### config.mk
export PLATFORM = ihp-sg13g2
export DESIGN_NAME = cache_ctrl
export DESIGN_NICKNAME = d
export VERILOG_FILES = /design/src/rtl/cache_pkg.sv /design/src/rtl/cache_rr_arbiter.sv /design/src/rtl/cache_ctrl.sv
export SDC_FILE = /design/constraint.sdc
export NUM_CORES = 1
export LEC_CHECK = 0
export BUFFER_PORTS_ARGS = -buffer_cell sg13g2_buf_4
export CELL_PAD_IN_SITES_DETAIL_PLACEMENT = 0
export CELL_PAD_IN_SITES_GLOBAL_PLACEMENT = 1
export CORE_ASPECT_RATIO = 0.9
export CORE_MARGIN = 20
export CORE_UTILIZATION = 44
export CTS_BUF_LIST = sg13g2_buf_8
export CTS_CLUSTER_SIZE = 4
export DETAILED_ROUTE_END_ITERATION = 8
export PLACE_DENSITY = 0.81
export REMOVE_ABC_BUFFERS = 1
export SETUP_SLACK_MARGIN = 0.1
export SKIP_CTS_REPAIR_TIMING = 1
export SYNTH_ARGS = -nofsm -noshare
export SYNTH_HDL_FRONTEND = slang
export SYNTH_SLANG_ARGS = --single-unit
### constraint.sdc
create_clock -name clk -period 2.5 [get_ports clk]
set_input_delay 0.5 -clock clk [delete_from_list [all_inputs] [get_ports clk]]
set_output_delay 0.5 -clock clk [all_outputs]
set_load 0.01 [all_outputs]
### src/rtl/cache_pkg.sv
// Shared types and width helpers for the direct-mapped cache controller.
// Index/tag widths are derived from the cache geometry via helper functions.
package cache_pkg;

  localparam int unsigned COUNT_W = 16;

  typedef enum logic [2:0] {
    S_IDLE,
    S_LOOKUP,
    S_MEM_RD,
    S_MEM_WR,
    S_RESP
  } state_t;

  typedef logic req_id_t;

  function automatic int unsigned index_w(input int unsigned cache_size);
    return $clog2(cache_size);
  endfunction

  function automatic int unsigned tag_w(input int unsigned addr_width,
                                        input int unsigned cache_size);
    return addr_width - $clog2(cache_size);
  endfunction

endpackage

### src/rtl/cache_rr_arbiter.sv
// Two-way round-robin arbiter. Grant is combinational; the last-granted id
// is remembered only when the caller strobes i_update.
module cache_rr_arbiter
  import cache_pkg::*;
(
  input  logic       clk,
  input  logic       rst_n,
  input  logic [1:0] i_req,
  input  logic       i_update,
  output req_id_t    o_grant_id,
  output logic       o_grant_valid
);

  req_id_t r_last_grant;

  always_ff @(posedge clk) begin
    if (!rst_n) begin
      r_last_grant <= 1'b1;
    end else if (i_update && o_grant_valid) begin
      r_last_grant <= o_grant_id;
    end
  end

  // Under contention the requester not served last wins; otherwise the sole requester.
  always_comb begin
    o_grant_valid = |i_req;
    if (&i_req) begin
      o_grant_id = ~r_last_grant;
    end else begin
      o_grant_id = i_req[1];
    end
  end

endmodule

### src/rtl/cache_ctrl.sv
// Direct-mapped, write-through, no-write-allocate cache shared by two
// requesters, with refill sequencing and saturating hit/miss statistics.
module cache_ctrl
  import cache_pkg::*;
#(
  parameter int unsigned ADDR_WIDTH = 8,
  parameter int unsigned DATA_WIDTH = 8,
  parameter int unsigned CACHE_SIZE = 16
) (
  input  logic                    clk,
  input  logic                    rst_n,
  input  logic [1:0]              req,
  input  logic [1:0]              we,
  input  logic [2*ADDR_WIDTH-1:0] addr,
  input  logic [2*DATA_WIDTH-1:0] wdata,
  input  logic                    flush,
  output logic [1:0]              ack,
  output logic [DATA_WIDTH-1:0]   rdata,
  output logic                    mem_req,
  output logic                    mem_we,
  output logic [ADDR_WIDTH-1:0]   mem_addr,
  output logic [DATA_WIDTH-1:0]   mem_wdata,
  input  logic                    mem_ack,
  input  logic [DATA_WIDTH-1:0]   mem_rdata,
  output logic [COUNT_W-1:0]      hit_count,
  output logic [COUNT_W-1:0]      miss_count
);

  localparam int unsigned INDEX_W = index_w(CACHE_SIZE);
  localparam int unsigned TAG_W   = tag_w(ADDR_WIDTH, CACHE_SIZE);

  state_t r_state;
  state_t w_state_nxt;

  req_id_t                 r_id;
  logic                    r_we;
  logic [ADDR_WIDTH-1:0]   r_addr;
  logic [DATA_WIDTH-1:0]   r_wdata;

  logic [DATA_WIDTH-1:0]   r_line_data [CACHE_SIZE];
  logic [TAG_W-1:0]        r_line_tag  [CACHE_SIZE];
  logic [CACHE_SIZE-1:0]   r_valid;

  logic [INDEX_W-1:0]      w_index;
  logic [TAG_W-1:0]        w_tag;
  logic                    w_hit;
  req_id_t                 w_grant_id;
  logic                    w_grant_valid;
  logic                    w_grant;
  logic                    w_lookup_rd;
  logic                    w_fill;

  logic [1:0]              w_ack_nxt;
  logic                    w_mem_req_nxt;
  logic                    w_mem_we_nxt;
  logic [ADDR_WIDTH-1:0]   w_mem_addr_nxt;
  logic [DATA_WIDTH-1:0]   w_mem_wdata_nxt;
  logic [DATA_WIDTH-1:0]   w_rdata_nxt;

  assign w_index     = r_addr[INDEX_W-1:0];
  assign w_tag       = r_addr[ADDR_WIDTH-1:INDEX_W];
  assign w_hit       = r_valid[w_index] && (r_line_tag[w_index] == w_tag);
  assign w_grant     = (r_state == S_IDLE) && !flush && w_grant_valid;
  assign w_lookup_rd = (r_state == S_LOOKUP) && !r_we;
  assign w_fill      = (r_state == S_MEM_RD) && mem_ack;

  cache_rr_arbiter u_arb (
    .clk          (clk),
    .rst_n        (rst_n),
    .i_req        (req),
    .i_update     (w_grant),
    .o_grant_id   (w_grant_id),
    .o_grant_valid(w_grant_valid)
  );

  always_ff @(posedge clk) begin
    if (!rst_n) begin
      r_state <= S_IDLE;
    end else begin
      r_state <= w_state_nxt;
    end
  end

  always_comb begin
    w_state_nxt = r_state;
    unique case (r_state)
      S_IDLE:   if (!flush && w_grant_valid) w_state_nxt = S_LOOKUP;
      S_LOOKUP: begin
        if (r_we)       w_state_nxt = S_MEM_WR;
        else if (w_hit) w_state_nxt = S_RESP;
        else            w_state_nxt = S_MEM_RD;
      end
      S_MEM_RD: if (mem_ack) w_state_nxt = S_RESP;
      S_MEM_WR: if (mem_ack) w_state_nxt = S_RESP;
      S_RESP:   w_state_nxt = S_IDLE;
      default:  w_state_nxt = S_IDLE;
    endcase
  end

  // Outputs are registered, so they are decoded from the upcoming state.
  always_comb begin
    w_ack_nxt       = '0;
    w_mem_req_nxt   = (w_state_nxt == S_MEM_RD) || (w_state_nxt == S_MEM_WR);
    w_mem_we_nxt    = (w_state_nxt == S_MEM_WR);
    w_mem_addr_nxt  = mem_addr;
    w_mem_wdata_nxt = mem_wdata;
    w_rdata_nxt     = rdata;
    if (w_mem_req_nxt) begin
      w_mem_addr_nxt = r_addr;
    end
    if (w_state_nxt == S_MEM_WR) begin
      w_mem_wdata_nxt = r_wdata;
    end
    if (w_state_nxt == S_RESP) begin
      w_ack_nxt[r_id] = 1'b1;
    end
    if (w_lookup_rd && w_hit) begin
      w_rdata_nxt = r_line_data[w_index];
    end else if (w_fill) begin
      w_rdata_nxt = mem_rdata;
    end
  end

  always_ff @(posedge clk) begin
    if (!rst_n) begin
      ack       <= '0;
      rdata     <= '0;
      mem_req   <= 1'b0;
      mem_we    <= 1'b0;
      mem_addr  <= '0;
      mem_wdata <= '0;
    end else begin
      ack       <= w_ack_nxt;
      rdata     <= w_rdata_nxt;
      mem_req   <= w_mem_req_nxt;
      mem_we    <= w_mem_we_nxt;
      mem_addr  <= w_mem_addr_nxt;
      mem_wdata <= w_mem_wdata_nxt;
    end
  end

  always_ff @(posedge clk) begin
    if (!rst_n) begin
      r_id    <= 1'b0;
      r_we    <= 1'b0;
      r_addr  <= '0;
      r_wdata <= '0;
    end else if (w_grant) begin
      r_id    <= w_grant_id;
      r_we    <= w_grant_id ? we[1] : we[0];
      r_addr  <= w_grant_id ? addr[2*ADDR_WIDTH-1:ADDR_WIDTH] : addr[ADDR_WIDTH-1:0];
      r_wdata <= w_grant_id ? wdata[2*DATA_WIDTH-1:DATA_WIDTH] : wdata[DATA_WIDTH-1:0];
    end
  end

  always_ff @(posedge clk) begin
    if (!rst_n) begin
      r_valid <= '0;
    end else if ((r_state == S_IDLE) && flush) begin
      r_valid <= '0;
    end else if (w_fill) begin
      r_valid[w_index] <= 1'b1;
    end
  end

  // Data/tag arrays need no reset: their contents are gated by r_valid.
  always_ff @(posedge clk) begin
    if (w_fill) begin
      r_line_data[w_index] <= mem_rdata;
      r_line_tag[w_index]  <= w_tag;
    end else if ((r_state == S_LOOKUP) && r_we && w_hit) begin
      r_line_data[w_index] <= r_wdata;
    end
  end

  always_ff @(posedge clk) begin
    if (!rst_n) begin
      hit_count  <= '0;
      miss_count <= '0;
    end else if (w_lookup_rd) begin
      if (w_hit) begin
        if (hit_count != '1) hit_count <= hit_count + 1'b1;
      end else begin
        if (miss_count != '1) miss_count <= miss_count + 1'b1;
      end
    end
  end

endmodule

==> summary.txt, run 1 <==
Yosys
  – Top FF cell, synth: dfrbpq_1
  – Syn Area/Cell: 22.2 um2
  – Seq/Total Area, Yosys: 54.8%
  – Yosys warning count: 1
  – Synth area leaders: dfrbpq_1 55%, mux2_1 16%, mux4_1 8.1%
  – Cell Area, Synth: 26200 um2
  – Synth top area share: 54.8%
  – Netlist cell types: 34
  – Mapped Cells: 1180
  – Flops & latches, synth: 293
  – Biggest area consumer among synthesized cells: dfrbpq_1

STA
  – Slew HR: 76.2%
  – Fin. Hold Viols: 0
  – Slew @ Worst Pin: 0.597 ns
  – Sum Neg Setup Slack: 0 ns
  – Fmax: 432 MHz
  – Pins over their fanout limit: 1
  – Min Tclk post-route: 2.31 ns
  – RSZ-0062 raised after global routing: true
  – Finish-stage setup viols: 0
  – Final Skew: 0.0135 ns
  – Hold_ws: 0.266 ns
  – Fin crit share: 92.5%
  – Final-report max-slew violation count: 0

Setup path
  – CP arrival: 2.52 ns
  – Critical Path Start Type: flop
  – Setup CP Type: flop to flop
  – Worst Reg-to-Reg Cells: 12
  – Crit Path Max Fanout: 8
  – Crit. End Element: flop
  – R2R Setup Slk: 0.19 ns
  – Critical Path End: r_line_data[10][0]
  – CP required: 2.71 ns
  – Reg-to-reg endpoint: r_line_data[10][0]

Clocking
  – CTS Root Cell: buf_8
  – Worst-Skew Late Latency: 0.34 ns
  – TritonCTS buffer count: 91
  – CTS Buffer Depth: 3
  – CTS clk-pin slew, worst paths: 0.02 ns
  – Total clock sinks: 293
  – TritonCTS clock tree: done
  – H-tree Lvls: 4

Final layout
  – Area of the multi-input gates: 10400 um2
  – # nets final: 1748
  – Share of cells above drive strength 1: 14.8%
  – Number of diodes: 0
  – Synth-to-layout area growth: 23.1%
  – Final-layout fill cell count: 2986
  – Register area: 14400 um2

Routing
  – DR WL/cell: 29.5 um
  – Antenna Nets Post-Route: 0
  – Vias per cell: 5.76
  – Routed vias: 9819
  – DR DRC count: 0
  – DR pass1 iterations: 5
  – Final wirelength: 50.3 mm
  – Initial DRC Count: 284

Die
  – Core area: 58200 um2
  – Row cnt: 60
  – Die Wd: 297 um
  – IO Pins: 108
  – Die H: 271 um
  – Taps Inserted: 0
  – Die ar.: 80700 um2
  – Initial Util: 45.0%

Outcome
  – Outcome: complete, but fails checks
  – Failing checks: max-fanout violations

Global routing
  – Initial antenna violation count: 0
  – Total GRT Usage: 8.16%
  – Pin count of the biggest net entering global routing: 17
  – Global-route wire length before repair: 76.4 mm
  – Grt ovf: 0
  – Vias in the first global route: 10521

Placement
  – Post-DP HPWL: 38.4 mm
  – Number of port buffers: 107
  – RD Place Congestion: 0.522

Worst hold path
  – Hold Crit Class: flop to flop

Power and ir drop
  – Leakage: 1840 nW
  – VDD IR max: 5.15 mV
  – Power Density: 375 nW/um2
  – Total Power Consumption: 12.1 mW

Run
  – Max Cap Violations: 0
[layout by cell type, fill, tap and decap left out, drive strengths merged, types with 4 or more instances in the layout]
cell type | netlist | layout
or2 | 6 | 6
a21oi | 62 | 62
buf | 124 | 356
a221oi | 4 | 4
a21o | 4 | 4
nor4 | 7 | 7
and4 | 6 | 6
o21ai | 68 | 68
xnor2 | 8 | 8
mux4 | 56 | 56
nor2 | 47 | 47
dfrbpq | 293 | 293
nand4 | 17 | 17
nand3b | 6 | 6
inv | 43 | 45
tiehi | 1 | 293
nor3 | 10 | 10
nor2b | 21 | 21
nand2 | 69 | 69
mux2 | 236 | 236
nand2b | 12 | 12
and2 | 16 | 16
nand3 | 53 | 53
[logic make-up (layout without fill, tap and decap cells)]
logic type	after synthesis	count (layout)	synth area share, %
mux	292	292	24.5
other cells	1	293	0.0277
flops	293	293	54.8
compound gates	138	138	4.94
xor+xnor	11	11	0.610
buf+inv	167	401	5.60
simple gates	278	278	9.51
[power breakdown]
part	switching (mW)	internal, mW	total, mW
clock network	1.48	2.83	4.31
logic	0.431	0.549	0.980
registers	0.109	6.69	6.80
[how the worst min path moves through the flow]
stage,from,endpoint,depth (start not counted)
after detailed placement,r_id,ack[0],1
final,r_id,ack[0],1
after global routing,r_id,ack[0],1
after global placement,r_id,ack[0],1
after CTS,r_id,ack[0],1
after floorplan,r_id,ack[0],1
[through the flow]
stage / setup WS (ns) / instances / cell area [um2] / utilization [%]
final: 0.187 / 1706 / 32200 / 55.4
after global routing: 0.0780 / 1706 / 32200 / 55.4
after CTS: 0.0852 / 1704 / 32200 / 55.3
after detailed placement: 0.0880 / 1605 / 29900 / 51.3
after global placement: 0.109 / 1605 / 29900 / 51.3
after floorplan: -0.991 / 1348 / 27100 / -
[Yosys cell counts, types with 6 or more instances]
cell type	count
dfrbpq_1	293
mux2_1	236
buf_1	73
nand2_1	69
o21ai_1	68
a21oi_1	61
mux4_1	56
nand3_1	53
nor2_1	46
inv_1	43
buf_2	22
nor2b_1	21
buf_4	20
nand4_1	17
and2_1	16
nand2b_1	12
buf_8	9
xnor2_1	8
nor3_1	7
and4_1	6
nand3b_1	6
or2_1	6
[critical path, cell delays in order (launching register included)]
cell and delay (ns):
dfrbpq_2 0.24, buf_8 0.12, mux2_1 0.16, mux4_1 0.20
mux2_1 0.16, a221oi_1 0.15, nor4_2 0.27, a21oi_2 0.15
buf_4 0.14, buf_1 0.12, nor2_1 0.14, buf_4 0.17
mux2_1 0.17
[flip-flops by register name, summed over array words and instances, names as in the netlist, named ones only]
| signal | flops |
|---|---|
| miss_count | 16 |
| r_wdata | 8 |
| r_line_tag | 64 |
| r_id | 1 |
| r_we | 1 |
| u_arb.r_last_grant | 1 |
| hit_count | 16 |
| rdata | 8 |
| mem_we | 1 |
| r_addr | 8 |
| r_valid | 16 |
| mem_wdata | 8 |
| r_line_data | 128 |
| ack | 2 |
| r_state | 3 |
| mem_addr | 8 |
[layer usage]
layer	vias up	part of all wire [%]	wire (um)	global-route usage, %
Metal5	-	0	0	0
Metal2	4509	51	25800	19.0
Metal3	83	48	24000	14.1
Metal4	0	0.99	497	0.0268
Metal1	5227	-	-	-
[layout make-up]
| cell class | instances | share of cell area, % |
|---|---|---|
| inverter | 43 | 0.726 |
| multi-input combinational | 719 | 32.1 |
| sequential | 293 | 44.5 |
| tie | 293 | 6.59 |
| timing repair buffer | 259 | 8.88 |
| clock buffer | 97 | 7.10 |
| clock inverter | 2 | 0.0394 |
Power figures use the tool's default switching activity.
==> run 2, diff against run 1 <==
- BUFFER_PORTS_ARGS: -buffer_cell sg13g2_buf_4 -> default
- DONT_BUFFER_PORTS: default -> 1
- PLACE_DENSITY: 0.81 -> 0.79
==> run 2 against run 1 <==
Against the previous run: the flow still finishes with violations (max-fanout violations); power down 0.55%; worst setup slack better by 0.023 ns; highest routed layer is now Metal5; largest cell class unchanged; final cell count down 7.2%; sequential cell count unchanged; fmax up 1.0%; cell area down 5.1%.
==> summary.txt, run 2 (synthesis gave the netlist of run 1 again) <==
Setup path
  – Critical Path Start Type: flop
  – Worst Reg-to-Reg Cells: 11 (-1)
  – Crit. End Element: flop
  – CP arrival: 2.49 ns (-0.03 ns)
  – Setup CP Type: flop to flop
  – Reg-to-reg endpoint: r_line_data[9][0]
  – R2R Setup Slk: 0.21 ns (+0.02 ns)
  – CP required: 2.70 ns (about the same)
  – Crit Path Max Fanout: 8 (unchanged)

Die
  – Die ar.: 80700 um2 (unchanged)
  – Row cnt: 60 (unchanged)
  – Die Wd: 297 um (unchanged)
  – Die H: 271 um (unchanged)
  – Core area: 58200 um2 (unchanged)
  – IO Pins: 108 (unchanged)
  – Taps Inserted: 0 (unchanged)
  – Initial Util: 45.0% (unchanged)

Final layout
  – Final non-filler cell total: 1583 (-7.2%)
  – Final instance area: 30600 um2 (-5.1%)
  – Top Registers: r_line_data (128), r_line_tag (64)
  – Reg with most FFs: r_line_data
  – Final-layout fill cell count: 3115 (+4.3%)
  – Synth-to-layout area growth: 16.9%
  – Max reg flops: 128 (unchanged)
  – # nets final: 1625 (-7.0%)
  – Number of diodes: 0 (unchanged)
  – Commonest non-fill, non-tap cell in the layout: tiehi
  – Share of cells above drive strength 1: 9.79% (-5.0 points)
  – Most frequent cells in the layout: 293 x tiehi, 291 x dfrbpq_1, 232 x mux2_1

Clocking
  – TritonCTS buffer count: 91 (unchanged)
  – CTS Buffer Depth: 3 (unchanged)
  – TritonCTS clock tree: done
  – CTS Root Cell: buf_8
  – Worst-Skew Late Latency: 0.34 ns (about the same)
  – CTS clk-pin slew, worst paths: 0.02 ns (about the same)
  – Total clock sinks: 293 (unchanged)
  – H-tree Lvls: 4 (unchanged)

Routing
  – Metal3 wire len: 23.5 mm (-2.2%)
  – Metal4 WL: 303 um (-39%)
  – DR pass1 iterations: 5 (unchanged)
  – Routed vias: 9409 (-4.2%)
  – DR WL/cell: 29.9 um (+1.6%)
  – Antenna Nets Post-Route: 0 (unchanged)
  – Final wirelength: 47.4 mm (-5.7%)
  – Initial DRC Count: 337 (+19%)
  – DR DRC count: 0 (unchanged)
  – Metal2 Wirelength: 23.6 mm (-8.4%)
  – Highest routed layer: Metal5
  – Vias per cell: 5.94 (+3.3%)

STA
  – Final worst setup slack: 0.210 ns (+0.0230 ns)
  – RSZ-0062 raised after global routing: true
  – Slew HR: 80.6% (+4.4 points)
  – Sum Neg Setup Slack: 0 ns (unchanged)
  – Min Tclk post-route: 2.29 ns (-0.0230 ns)
  – Pins over their fanout limit: 1 (unchanged)
  – Slew @ Worst Pin: 0.488 ns (-0.110 ns)
  – Fmax: 437 MHz (+1.0%)
  – Fin. Hold Viols: 0 (unchanged)
  – Final Skew: 0.0169 ns (+0.00345 ns)
  – Final-report max-slew violation count: 0 (unchanged)
  – Finish-stage setup viols: 0 (unchanged)
  – Fin crit share: 91.6% (-0.92 points)

Placement
  – Place WS: 0.0457 ns (-0.0423 ns)
  – Post-DP HPWL: 35.2 mm (-8.2%)
  – Number of port buffers: 0 (-100%)
  – RD Place Congestion: 0.529 (+1.4%)
  – Dpl cells: 1472 (-8.3%)
  – Placed Instance Area: 28100 um2 (-5.9%)

Power and ir drop
  – VDD IR max: 5.83 mV (+13%)
  – Total Power Consumption: 12.0 mW (-0.55%)
  – Power Density: 393 nW/um2 (+4.8%)
  – Pint: 10.0 mW (-0.42%)
  – Psw: 1.99 mW (-1.2%)
  – Leakage: 1910 nW (+3.5%)
  – Combinational share of power: 7.5% (-0.6 points)
  – Clk network pwr share: 35.9% (+0.2 points)
  – Sequential share of power: 56.5% (+0.3 points)
  – Switching portion of total power: 16.6% (-0.10 points)

Global routing
  – Grt ovf: 0 (unchanged)
  – Total GRT Usage: 7.65% (-0.51 points)
  – Vias in the first global route: 10125 (-3.8%)
  – Initial antenna violation count: 0 (unchanged)
  – Global-route wire length before repair: 71.6 mm (-6.2%)
  – Pin count of the biggest net entering global routing: 39 (+22)

Outcome
  – Outcome: complete, but fails checks
  – Failing checks: max-fanout violations

Worst hold path
  – Hold_sp: r_id
  – Hold Crit Class: flop to flop
  – Worst Hold Depth: 1 (unchanged)
  – Hold Path End: ack[0]

Run
  – Max Cap Violations: 0 (unchanged)
run 2: cell types whose count changed in the layout (fill, tap and decap cells not counted):
cell,previous run,this run
buf_1,116,92
buf_8,102,103
mux2_2,3,4
buf_2,18,24
mux2_1,233,232
buf_4,120,14
run 2: power by group through the flow:
stage / logic [mW] / clock network, mW / registers [mW]
after CTS: 0.896 / 4.34 / 6.80
after global routing: 0.988 / 4.55 / 6.82
after detailed placement: 0.890 / 0 / 6.85
final: 0.907 / 4.32 / 6.80
after global placement: 0.881 / 0 / 6.85
after floorplan: 0.667 / 0 / 6.86
run 2: stage by stage:
stage	hold WS (ns)	util (%)
final	0.265	52.6
after global routing	0.251	52.6
after CTS	0.253	52.2
after detailed placement	0.270	48.3
after global placement	0.267	48.3
after floorplan	0.243	-
run 2: worst max-delay path, stage by stage, from the launching register on:
cell and delay (ns):
dfrbpq_2 0.23, buf_8 0.11, mux2_1 0.16, mux4_1 0.21
mux2_1 0.15, nand4_1 0.15, nor4_2 0.24, a21oi_2 0.16
buf_1 0.12, nor4_1 0.21, buf_2 0.22, mux2_1 0.19
run 2: worst max path at each step:
stage                         endpoint  slack [ns]  cells after the start
CTS                 r_line_data[12][4]        0.02                     13
global placement     r_line_data[0][5]        0.09                     13
finish               r_line_data[9][0]        0.21                     11
detailed placement        hit_count[7]        0.05                     12
global route         r_line_data[3][0]        0.07                     12
floorplan            r_line_data[4][0]       -0.99                      7
run 2: per-layer routing:
metal	GRT usage, %	vias to the layer above
Metal5	0	-
Metal4	0	2
Metal3	13.9	79
Metal2	17.0	4357
Metal1	-	4971
run 2: layout make-up:
| class | count | area (um2) | area share, % |
|---|---|---|---|
| Multi-Input combinational cell | 719 | 10400 | 33.9 |
| Sequential cell | 293 | 14400 | 46.9 |
| Clock inverter | 2 | 12.7 | 0.0415 |
| Clock buffer | 97 | 2290 | 7.47 |
| Tie cell | 293 | 2130 | 6.95 |
| Inverter | 43 | 234 | 0.765 |
| Timing Repair Buffer | 136 | 1230 | 4.02 |
==> run 3, diff against run 2 <==
- CORE_ASPECT_RATIO: 0.9 -> 1.2
==> run 3 against run 2 <==
Against the previous run: the run still ends with max-fanout violations unresolved; global-route usage rose by 0.68 points; worst setup slack worse by 0.072 ns; core utilization up 0.51 points; largest cell class unchanged; largest power group unchanged.
==> summary.txt, run 3 (synthesis gave the netlist of run 1 again) <==
Outcome
  – Outcome: complete, but fails checks
  – Failing checks: max-fanout violations

Final layout
  – Area of the multi-input gates: 10400 um2 (about the same)
  – Max reg flops: 128 (unchanged)
  – Commonest non-fill, non-tap cell in the layout: tiehi
  – # nets final: 1643 (+1.1%)
  – Register area: 14400 um2 (unchanged)
  – Synth-to-layout area growth: 17.5%
  – Most frequent cells in the layout: 293 x tiehi, 291 x dfrbpq_1, 235 x mux2_1
  – Share of cells above drive strength 1: 9.37% (-0.42 points)
  – Reg with most FFs: r_line_data
  – Top Registers: r_line_data (128), r_line_tag (64)
  – Number of diodes: 0 (unchanged)
  – Final-layout fill cell count: 3085 (-0.96%)
  – Final instance area: 30800 um2 (+0.48%)
  – Core Util, Final: 53.1% (+0.51 points)

STA
  – Fin. Hold Viols: 0 (unchanged)
  – Fmax: 423 MHz (-3.1%)
  – Slew @ Worst Pin: 0.605 ns (+0.118 ns)
  – Fin crit share: 94.5% (+2.9 points)
  – Final Skew: 0.0119 ns (-0.00503 ns)
  – Min Tclk post-route: 2.36 ns (+0.0724 ns)
  – Final-report max-slew violation count: 0 (unchanged)
  – Slew HR: 75.9% (-4.7 points)
  – RSZ-0062 raised after global routing: true
  – Finish-stage setup viols: 0 (unchanged)
  – Pins over their fanout limit: 1 (unchanged)

Clocking
  – Worst-Skew Late Latency: 0.33 ns (about the same)
  – Total clock sinks: 293 (unchanged)
  – CTS Buffer Depth: 3 (unchanged)
  – H-tree Lvls: 4 (unchanged)
  – TritonCTS clock tree: done
  – TritonCTS buffer count: 91 (unchanged)
  – CTS Root Cell: buf_8
  – CTS clk-pin slew, worst paths: 0.03 ns (about the same)

Setup path
  – Critical Path Start Type: flop
  – Max stage delay on crit path: 0.22 ns (-0.02 ns)
  – Crit. End Element: flop
  – CP required: 2.70 ns (about the same)
  – Crit Path Max Fanout: 8 (unchanged)
  – CP cell instances: buf_4 > buf_8 > mux2_1 > mux4_1 > mux2_1 > a221oi_1 > nor4_2 > buf_2 > buf_1 > a21oi_2 > buf_4 > nor4_2 > buf_4 > mux2_1
  – CP arrival: 2.56 ns (+0.07 ns)
  – Crit-path slowest cell: buf_4
  – Setup CP Type: flop to flop

Placement
  – RD Place Congestion: 0.503 (-5.0%)
  – Placed Instance Area: 28300 um2 (+0.50%)
  – Post-DP HPWL: 38.8 mm (+10%)
  – Number of port buffers: 0 (unchanged)

Routing
  – DR WL/cell: 32.3 um (+7.8%)
  – Antenna Nets Post-Route: 0 (unchanged)
  – Metal3 wire len: 21.6 mm (-7.9%)
  – Metal2 Wirelength: 28.8 mm (+22%)
  – Metal4 WL: 1.23 mm (+310%)
  – DR pass1 iterations: 5 (unchanged)
  – DR DRC count: 0 (unchanged)
  – Vias per cell: 6.04 (+1.6%)
  – Initial DRC Count: 474 (+41%)
  – Routed vias: 9672 (+2.8%)
  – Final wirelength: 51.7 mm (+9.0%)

Die
  – Die ar.: 80700 um2 (about the same)
  – Die H: 307 um (+13%)
  – IO Pins: 108 (unchanged)
  – Core area: 58000 um2 (-0.48%)
  – Row cnt: 69 (+15%)
  – Taps Inserted: 0 (unchanged)
  – Initial Util: 45.2% (+0.22 points)
  – Die Wd: 263 um (-12%)

Global routing
  – Global-route wire length before repair: 76.4 mm (+6.7%)
  – Vias in the first global route: 10074 (-0.50%)
  – Total GRT Usage: 8.33% (+0.68 points)
  – Pin count of the biggest net entering global routing: 39 (unchanged)
  – Initial antenna violation count: 0 (unchanged)
  – Grt ovf: 0 (unchanged)

Power and ir drop
  – Combinational share of power: 7.6% (about the same)
  – Pint: 10.0 mW (about the same)
  – Leakage: 1880 nW (-1.5%)
  – Psw: 2.01 mW (+0.63%)
  – VDD IR max: 6.66 mV (+14%)
  – Switching portion of total power: 16.7% (+0.084 points)
  – Power Density: 391 nW/um2 (-0.35%)
  – Sequential share of power: 56.5% (about the same)
  – Clk network pwr share: 35.8% (about the same)

Worst hold path
  – Hold Crit Class: input port to flop

Run
  – Max Cap Violations: 0 (unchanged)
==> run 3: area by class of cell <==
type | instances | area share, %
tie | 293 | 6.91
clock buffer | 97 | 7.44
sequential | 293 | 46.7
clock inverter | 2 | 0.0413
multi-input combinational | 719 | 33.7
timing repair buffer | 154 | 4.45
inverter | 43 | 0.761
==> run 3: path summary, 6_finish.rpt <==
path                                       start                 to  slack [ns]  cells after the start
worst max-delay path                        flop  r_line_data[9][2]        0.14                     14
worst min-delay path                       rst_n     miss_count[14]        0.27                      2
worst max register to register              flop  r_line_data[9][2]        0.14                     14
worst min register to register  r_line_tag[8][0]   r_line_tag[8][0]        0.28                      2
==> run 3: power by group through the flow <==
| stage | clock [mW] | combinational [mW] | sequential, mW |
|---|---|---|---|
| global placement | 0 | 0.891 | 6.85 |
| finish | 4.31 | 0.921 | 6.81 |
| detailed placement | 0 | 0.901 | 6.86 |
| global route | 4.55 | 0.995 | 6.82 |
| CTS | 4.33 | 0.909 | 6.81 |
| floorplan | 0 | 0.667 | 6.86 |
==> run 3: stage by stage <==
step                      setup TNS, ns  setup slack (ns)  cells  hold slack [ns]  power [mW]
after detailed placement        -0.0102          -0.00786   1495            0.278        7.76
after floorplan                 -123.65            -0.991   1348            0.243        7.52
after global placement                0            0.0600   1495            0.273        7.74
final                                 0             0.138   1601            0.270        12.0
after global routing                  0            0.0185   1601            0.254        12.4
after CTS                        -0.229           -0.0268   1594            0.266        12.1
==> run 3: worst max-delay path: cells and delay by family (launching register included) <==
| family | cells | cell delay (ns) |
|---|---|---|
| muxes | 4 | 0.70 |
| and+or+nand+nor | 2 | 0.30 |
| buffers and inverters | 6 | 0.82 |
| AOI/OAI and AO/OA | 2 | 0.23 |
| DFF | 1 | 0.19 |
==> run 3: metal layers <==
layer / track usage [%] / part of all wire [%] / up-vias
Metal5: 0 / 0 / -
Metal4: 0.113 / 2.4 / 0
Metal3: 12.6 / 42 / 174
Metal2: 21.6 / 56 / 4484
Metal1: - / - / 5014
